$ cat src/rtl/matrix_op_scheduler.sv
// Matrix datapath sequencer: walks output elements row-major and drives reads, accumulate and writes.
// Optional abort port is compiled in with `define MATRIX_SCHED_ABORT_EN.
module matrix_op_scheduler #(
    parameter int MAX_DIM = 5,
    parameter int DIM_W   = 3,
    parameter int ADDR_W  = 5
) (
    input  logic              clk,
    input  logic              rst,
    input  logic              start,
    input  logic [2:0]        op_type,
    input  logic [DIM_W-1:0]  dim_m,
    input  logic [DIM_W-1:0]  dim_n,
    input  logic [DIM_W-1:0]  dim_p,
`ifdef MATRIX_SCHED_ABORT_EN
    input  logic              abort,
`endif
    output logic              busy,
    output logic              a_rd_en,
    output logic [ADDR_W-1:0] a_rd_addr,
    output logic              b_rd_en,
    output logic [ADDR_W-1:0] b_rd_addr,
    output logic [2:0]        alu_op,
    output logic              acc_en,
    output logic              acc_clr,
    output logic              wr_en,
    output logic [ADDR_W-1:0] wr_addr,
    output logic              done,
    output logic              err
);

    localparam logic [1:0] S_IDLE  = 2'd0;
    localparam logic [1:0] S_RUN   = 2'd1;
    localparam logic [1:0] S_DRAIN = 2'd2;
    localparam logic [1:0] S_DONE  = 2'd3;

    localparam logic [2:0] OP_ADD = 3'd0;
    localparam logic [2:0] OP_SUB = 3'd1;
    localparam logic [2:0] OP_SCL = 3'd2;
    localparam logic [2:0] OP_TRN = 3'd3;
    localparam logic [2:0] OP_MM  = 3'd4;

    logic [1:0]        r_state;
    logic [2:0]        r_op;
    logic [DIM_W-1:0]  r_m, r_n, r_p;
    logic [DIM_W-1:0]  r_i, r_j, r_k;
    logic              r_err;
    logic              r_acc_en, r_acc_clr, r_last;
    logic [ADDR_W-1:0] r_wa_p;
    logic              r_wr_en;
    logic [ADDR_W-1:0] r_wr_addr;

    logic              w_abort;
    logic              w_cfg_ok;
    logic [DIM_W-1:0]  w_rows, w_cols, w_klast;
    logic              w_k_end, w_j_end, w_i_end;
    logic              w_issue;
    logic              w_b_use;
    logic [ADDR_W-1:0] w_a_addr, w_b_addr, w_wa;
    logic [ADDR_W-1:0] w_i, w_j, w_k, w_n, w_p, w_c;

`ifdef MATRIX_SCHED_ABORT_EN
    assign w_abort = abort && (r_state == S_RUN || r_state == S_DRAIN);
`else
    assign w_abort = 1'b0;
`endif

    function automatic logic dim_ok(input logic [DIM_W-1:0] d);
        return (d != '0) && (int'(d) <= MAX_DIM);
    endfunction

    assign w_cfg_ok = (op_type <= OP_MM) && dim_ok(dim_m) && dim_ok(dim_n)
                    && ((op_type != OP_MM) || dim_ok(dim_p));

    // Transpose swaps the output shape; only matmul has more than one term
    assign w_rows  = (r_op == OP_TRN) ? r_n : r_m;
    assign w_cols  = (r_op == OP_MM) ? r_p : ((r_op == OP_TRN) ? r_m : r_n);
    assign w_klast = (r_op == OP_MM) ? r_n - DIM_W'(1) : '0;

    assign w_k_end = (r_k == w_klast);
    assign w_j_end = (r_j == w_cols - DIM_W'(1));
    assign w_i_end = (r_i == w_rows - DIM_W'(1));

    assign w_issue = (r_state == S_RUN) && !w_abort;

    assign w_i = ADDR_W'(r_i);
    assign w_j = ADDR_W'(r_j);
    assign w_k = ADDR_W'(r_k);
    assign w_n = ADDR_W'(r_n);
    assign w_p = ADDR_W'(r_p);
    assign w_c = ADDR_W'(w_cols);

    always_comb begin
        w_a_addr = '0;
        w_b_addr = '0;
        w_b_use  = 1'b0;
        unique case (r_op)
            OP_ADD, OP_SUB: begin
                w_a_addr = w_i * w_n + w_j;
                w_b_addr = w_i * w_n + w_j;
                w_b_use  = 1'b1;
            end
            OP_SCL: begin
                w_a_addr = w_i * w_n + w_j;
                w_b_use  = 1'b1;
            end
            OP_TRN: begin
                w_a_addr = w_j * w_n + w_i;
            end
            OP_MM: begin
                w_a_addr = w_i * w_n + w_k;
                w_b_addr = w_k * w_p + w_j;
                w_b_use  = 1'b1;
            end
            default: begin
                w_b_use = 1'b0;
            end
        endcase
    end

    assign w_wa = w_i * w_c + w_j;

    always_ff @(posedge clk or posedge rst) begin
        if (rst) begin
            r_state   <= S_IDLE;
            r_op      <= '0;
            r_m       <= '0;
            r_n       <= '0;
            r_p       <= '0;
            r_i       <= '0;
            r_j       <= '0;
            r_k       <= '0;
            r_err     <= 1'b0;
            r_acc_en  <= 1'b0;
            r_acc_clr <= 1'b0;
            r_last    <= 1'b0;
            r_wa_p    <= '0;
            r_wr_en   <= 1'b0;
            r_wr_addr <= '0;
        end else begin
            r_acc_en  <= w_issue;
            r_acc_clr <= w_issue && (r_k == '0);
            r_last    <= w_issue && w_k_end;
            r_wa_p    <= w_wa;
            r_wr_en   <= r_acc_en && r_last && !w_abort;
            r_wr_addr <= r_wa_p;
            case (r_state)
                S_IDLE: begin
                    if (start) begin
                        r_op <= op_type;
                        r_m  <= dim_m;
                        r_n  <= dim_n;
                        r_p  <= dim_p;
                        r_i  <= '0;
                        r_j  <= '0;
                        r_k  <= '0;
                        if (w_cfg_ok) begin
                            r_err   <= 1'b0;
                            r_state <= S_RUN;
                        end else begin
                            r_err   <= 1'b1;
                            r_state <= S_DONE;
                        end
                    end
                end
                S_RUN: begin
                    if (w_abort) begin
                        r_err   <= 1'b1;
                        r_state <= S_DONE;
                    end else if (!w_k_end) begin
                        r_k <= r_k + DIM_W'(1);
                    end else begin
                        r_k <= '0;
                        if (!w_j_end) begin
                            r_j <= r_j + DIM_W'(1);
                        end else begin
                            r_j <= '0;
                            if (!w_i_end) begin
                                r_i <= r_i + DIM_W'(1);
                            end else begin
                                r_i     <= '0;
                                r_state <= S_DRAIN;
                            end
                        end
                    end
                end
                S_DRAIN: begin
                    if (w_abort) begin
                        r_err   <= 1'b1;
                        r_state <= S_DONE;
                    end else if (!r_acc_en) begin
                        r_state <= S_DONE;
                    end
                end
                default: r_state <= S_IDLE;
            endcase
        end
    end

    assign busy      = (r_state == S_RUN) || (r_state == S_DRAIN);
    assign a_rd_en   = w_issue;
    assign a_rd_addr = w_issue ? w_a_addr : '0;
    assign b_rd_en   = w_issue && w_b_use;
    assign b_rd_addr = b_rd_en ? w_b_addr : '0;
    assign alu_op    = r_op;
    assign acc_en    = r_acc_en && !w_abort;
    assign acc_clr   = r_acc_clr && acc_en;
    assign wr_en     = r_wr_en && !w_abort;
    assign wr_addr   = wr_en ? r_wr_addr : '0;
    assign done      = (r_state == S_DONE);
    assign err       = r_err;

endmodule

$ cat config.mk
export PLATFORM = asap7
export DESIGN_NAME = matrix_op_scheduler
export DESIGN_NICKNAME = d
export VERILOG_FILES = /design/src/rtl/matrix_op_scheduler.sv
export SDC_FILE = /design/constraint.sdc
export NUM_CORES = 1
export LEC_CHECK = 0
export ABC_AREA = 1
export BUFFER_PORTS_ARGS = -buffer_cell BUFx4_ASAP7_75t_R
export CORE_AREA = 1.5 1.5 12.2 12.4
export CORNER = TC
export DETAILED_ROUTE_END_ITERATION = 12
export DIE_AREA = 0 0 13.7 13.9
export GPL_ROUTABILITY_DRIVEN = 0
export PLACE_DENSITY = 0.7
export SYNTH_ARGS = -nofsm -noshare
export SYNTH_HDL_FRONTEND = slang
export SYNTH_SLANG_ARGS = --single-unit
$ cat constraint.sdc
# times in ps, capacitances in fF
create_clock -name clk -period 750 [get_ports clk]
set_clock_uncertainty 20 [all_clocks]
set_input_delay 37.5 -clock clk [delete_from_list [all_inputs] [get_ports clk]]
set_output_delay 37.5 -clock clk [all_outputs]
set_load 1 [all_outputs]
# After elaboration in Yosys (flattened, before gate mapping)
# Cells that the tools add are included.
dict set report totals {
  register_bits 38
  elab_cells 106
}
dict set report classes {
  mux 28
  n_lt_le_gt_ge 4
  n_eq_ne 16
  add_sub_neg 11
  n_reduce_logical 28
  n_mul 4
}
# cell n
set ops {}
lappend ops {{$mux 3} 11}
lappend ops {{$add 5x3->5} 5}
lappend ops {{$mul 3x3->5} 4}
lappend ops {{$pmux 3 s2} 3}
lappend ops {{$mux 5} 3}
lappend ops {{$pmux 5 s3} 1}
lappend ops {{$le 3x3->1 const B} 4}
lappend ops {{$mux 2} 6}
lappend ops {{$logic_and 1x1->1} 11}
lappend ops {{$ne 2x2->1 const B} 5}
lappend ops {{$pmux 5 s2} 1}
lappend ops {{$add 3x1->3 const B} 3}
lappend ops {{$eq 3x3->1} 3}
lappend ops {{$reduce_bool 3->1} 3}
lappend ops {{$sub 3x1->3 const B} 3}
lappend ops {{$eq 3x2->1 const B} 2}
lappend ops {{$logic_not 3->1} 2}
lappend ops {{$pmux 2 s3} 1}
lappend ops {{$reduce_and 5->1} 1}
lappend ops {{$eq 2x2->1 const B} 2}
lappend ops {{$reduce_and 2->1} 2}
lappend ops {{$reduce_and 4->1} 1}
lappend ops {{$reduce_or 4->1} 1}
lappend ops {{$eq 3x1->1 const B} 1}
lappend ops {{10 further kinds} 12}

# Logic depth before layout (Yosys ltp)
dict set report depth {
  depth_word 8
  ltp_mapped 14
  mapped_depth_nobuf 13
}

# Least setup slack after synthesis
# No wires, ideal clock.
dict set report synth_timing {
  path_kind {register -> output}
  from {reg r_i[1]}
  to {out b_rd_addr[4]}
  required_time_ps 692.5
  slack_ps 263.8
  path_stages_with_launch 13
  n_path_buf 1
  arrival_time_ps 428.7
  cell_sequence {DFFASRHQNx1 -> BUFx2 -> INVx1 -> NAND2x1 -> XOR2x2 -> XOR2x2 -> NAND2x1 -> FAx1 -> INVx1 -> NOR2x1 -> XOR2x2 -> OR3x1 -> AOI21x1}
}
dict set report synth_via {
  elab_chain_len 4
}
# element line_no
set synth_lines {}
lappend synth_lines {{start, declared} 46} ;# logic [DIM_W-1:0] r_i, r_j, r_k;
lappend synth_lines {{start signal, assigned} 179} ;# r_i <= r_i + DIM_W'(1);
lappend synth_lines {{$mul 3x3->5} 100} ;# w_b_addr = w_i * w_n + w_j;
lappend synth_lines {{$add 5x3->5} 100}
lappend synth_lines {{$pmux 5 s2} 97} ;# unique case (r_op)
lappend synth_lines {{$mux 5} 204} ;# assign b_rd_addr = b_rd_en ? w_b_addr : '0;
lappend synth_lines {{end, declared} 22} ;# output logic [ADDR_W-1:0] b_rd_addr,
# Every way passes these cells.

# Final worst setup path
dict set report layout_timing {
  from {reg r_i[1]}
  to {out a_rd_addr[4]}
}
dict set report layout_via {
  elab_chain_len 4
  elab_cells_between_ends 6
  cone_classes {add/sub (3); mul (1); mux (2)}
}
# element line_no
set layout_lines {}
lappend layout_lines {{$mul 3x3->5} {99, 104, 111}}
lappend layout_lines {{$add 5x3->5, on equally long branches} {99, 104, 111}}
lappend layout_lines {{$pmux 5 s3 (*)} 97}
lappend layout_lines {{$mux 5 (*)} 202} ;# assign a_rd_addr = w_issue ? w_a_addr : '0;
lappend layout_lines {{end, declared} 20} ;# output logic [ADDR_W-1:0] a_rd_addr,
# Mark *: on every way between the ends. The rest lies on a longest branch, timed or not.

==> flow_metrics.tcl <==
set metrics [dict create \
    status "finished clean" \
    dr.pass1.iters 3 \
    finalHoldViolCount 0 \
    p_leak_nw 48.01 \
    avgViaCountPerCell 6.274 \
    worst_slack_ps 110.5 \
    start_util_pct 49.49 \
    p_per_area_mw_per_mm2 9284 \
    critPathKind "flop to output port" \
    cts-buffers-inserted 5 \
    p_sw_w 0.0002990 \
    seqPwrFrac_pct 24.1 \
    grt_overflow_total 0 \
    synth_area_sq_um 55.43 \
    slew_viol_final 0 \
    areaGrowthSynthToFinish_pct 15.47 \
    core_sq_um 112.0 \
    cts_tree "done" \
    grt_pass1_wl_mm 1.774 \
    grt_max_degree 39 \
    hp-class "input port to async pin" \
    wl_m4_um 88 \
    placed_cells 593 \
    die_w_um 13.70 \
    worstPathRequired_ps 693 \
    postCtsSetupBuffers 0 \
    die_h_um 13.90 \
    nets 561 \
    synth_comb_area_leader "simple AND/OR/NAND/NOR gates" \
    clock_latency_ps 57 \
    dr.first_iter.drc_count 72 \
    fin_crit_ps 639.5 \
    maxCapViolCount 0 \
    syn_area_per_cell_sq_um 0.1221 \
    port_buffers 40 \
    hpwl_um 875.7 \
    worstPathCellList "INVx1, NAND2x1, XOR2x2, XOR2x2, NAND2x1, FAx1, INVx1, NOR2x1, XOR2x2, OA22x2, AOI21x1, BUFx4" \
    synth_top_area_share_pct 25.99 \
    drc 0 \
    tightest_slew_ps 215.2 \
    synthXorXnorAreaFrac_pct 13.39 \
    wire_per_inst_um 1.715 \
    synth_area_leaders "DFFASRHQNx1, NOR2x1, XOR2x2" \
    critical_path_buf_inv_count 3 \
    grt_use_total_pct 6.874 \
    clock-sinks 38 \
    io_pins 41 \
    layout.cells.non_filler 613 \
    cp_common_cell "XOR2x2" \
    crit_path_end_kind "output port" \
    finalSetupViolCount 0 \
    final_layout_size_suffix_gt1_share_pct 26.36 \
    wl_m2_um 412 \
    routed_wl_mm 1.051 \
    ant_nets 0 \
    p_comb_share_pct 68.7 \
    fill_cells 638 \
    grt_pass1_vias 3681 \
    utilization_pct 57.14 \
    synth_top_cell_by_area "DFFASRHQNx1" \
    vias 3846 \
    crit_path_start_kind "flop" \
    clock.fmax_mhz 1564 \
    final.setup.tns_ps 0 \
    cts_max_level 2 \
    synthAdderAreaFrac_pct 4.655 \
    pwr-share-clk_pct 7.2 \
    diodes 0 \
    dp_slack_ps 172.5 \
    post_cts_resized 0 \
    crit_slowest_cell "DFFASRHQNx1" \
    finalPower_w 0.0005942 \
    syn_inst 454 \
    clk_pin_slew_worst_paths_ps 23 \
    critPathMaxStageDelay_ps 101 \
    yosys.area_share.simple_pct 29.17 \
    clock-root-buffer "BUFx4" \
    ys_seq_area_share_pct 25.99 \
    m3_length_um 529 \
    yosysWarnings 1 \
    crit_path_max_fanout 9 \
    internal_power_w 0.0002952 \
    min_period_over_period_pct 85.26 \
    ir_drop_v 0.002887 \
    rows 39 \
    worstPathArrival_ps 582 \
    die_area_sq_um 190.4 \
    rsz0062_at_grt "no" \
    ys_types 33 \
    synth_compound_area_share_pct 18.23 \
    worst_slew_margin_rel_pct 32.76 \
    path_delay_family "buffers and inverters" \
    cts_max_path_buffers 2 \
    p_sw_share_pct 50.32 \
    ys_seq_elements 38 \
]
[cell usage after synthesis]
| master | number |
|---|---|
| INVx1 | 74 |
| NOR2x1 | 63 |
| NAND2x1 | 48 |
| DFFASRHQNx1 | 38 |
| XOR2x2 | 34 |
| AO21x1 | 27 |
| OAI21x1 | 26 |
| AOI21x1 | 23 |
| OR3x1 | 17 |
| BUFx2 | 14 |
| FAx1 | 12 |
| AND2x2 | 9 |
| AND3x1 | 9 |
| XNOR2x2 | 9 |
| NAND3x1 | 7 |
| NOR2x2 | 7 |
| OA21x2 | 7 |
| AO32x1 | 5 |
| NAND2x2 | 5 |
| XOR2x1 | 3 |
| AND4x1 | 2 |
| BUFx3 | 2 |
| OA22x2 | 2 |
| OR2x2 | 2 |
| AND2x4 | 1 |
| AOI211x1 | 1 |
| AOI22x1 | 1 |
| BUFx6f | 1 |
| INVx2 | 1 |
| INVx3 | 1 |
| MAJx2 | 1 |
| OA211x2 | 1 |
| TIEHIx1 | 1 |
[final cells by class]
class / instances / area [sq um] / area share (%)
timing repair buffer: 53 / 5.045 / 7.882
sequential: 38 / 14.41 / 22.51
clock buffer: 7 / 0.8894 / 1.390
tap: 78 / 2.274 / 3.554
tie: 38 / 1.662 / 2.597
multi-input combinational: 322 / 36.28 / 56.67
clock inverter: 1 / 0.08748 / 0.1367
inverter: 76 / 3.368 / 5.262
[tightest hold or removal path: stages]
cell	delay, ps
BUFx4	22
INVx1	7
BUFx3	49
[path summary, 6_finish.rpt]
| check | start | endpoint | slack, ps | cells after the start |
|---|---|---|---|---|
| hold / removal | rst | r_state[0]$_DFFE_PP0P_ | 2 | 3 |
| setup reg to reg | alu_op[2]$_DFFE_PP0P_ | r_wa_p[3]$_DFF_PP0_ | 181 | 10 |
| hold reg to reg | r_wa_p[1]$_DFF_PP0_ | r_wr_addr[1]$_DFF_PP0_ | 26 | 1 |
| min in group clk | dim_p[0] | r_p[0]$_DFFE_PP0P_ | 4 | 3 |
| setup / recovery | r_i[1]$_DFFE_PP0P_ | a_rd_addr[4] | 111 | 12 |
| max in group asynchronous | rst | r_wr_addr[2]$_DFF_PP0_ | 676 | 3 |
[per-layer routing]
layer / GRT usage [%] / part of all wire [%]
M7: 0 / 0
M3: 14.17 / 50
M6: 0 / 0
M2: 15.70 / 39
M5: 1.418 / 2.0
M4: 2.033 / 8.4
[cells in the final DEF, fill, tap and decap left out, types with 17 or more instances in the layout]
cell,n
DFFASRHQNx1,38
AO21x1,27
OR3x1,17
BUFx4,45
INVx1,74
XOR2x2,34
NOR2x1,63
NAND2x1,48
AOI21x1,23
TIEHIx1,38
OAI21x1,26
[cells by family (layout without fill, tap and decap cells)]
kind of cell    Yosys count  count (layout)
xor+xnor                 46              46
flops                    38              38
simple gates            170             170
compound gates           93              93
fa+ha+maj                13              13
buf+inv                  93             137
other cells               1              38
[power groups by stage]
stage	Sequential, W	Combinational [W]	Clock (W)
2_1_floorplan	0.000112	0.000387	0
3_3_place_gp	0.000144	0.000404	0
3_5_place_dp	0.000145	0.000407	0
4_1_cts	0.000143	0.000410	0.0000438
5_1_grt	0.000146	0.000429	0.0000457
6_report	0.000143	0.000408	0.0000430
[registers in the layout (all words and copies together), names as in the netlist, 2 cells and up]
signal / cells
r_wa_p: 5
r_wr_addr: 5
alu_op: 3
r_i: 3
r_j: 3
r_k: 3
r_m: 3
r_n: 3
r_p: 3
r_state: 2
[stage by stage]
step	hold slack, ps	instance area (sq um)
after floorplan	25.40	57.05
after global placement	27.22	62.15
after detailed placement	27.77	62.15
after CTS	2.721	64.01
after global routing	2.069	64.01
final	2.451	64.01
[timing repair]
action                     4_1_cts  5_1_grt
hold endpoints to repair        12        0
setup endpoints to repair        0        0
hold buffers                    12        0
Note: power is estimated with default switching activity, not from simulation.
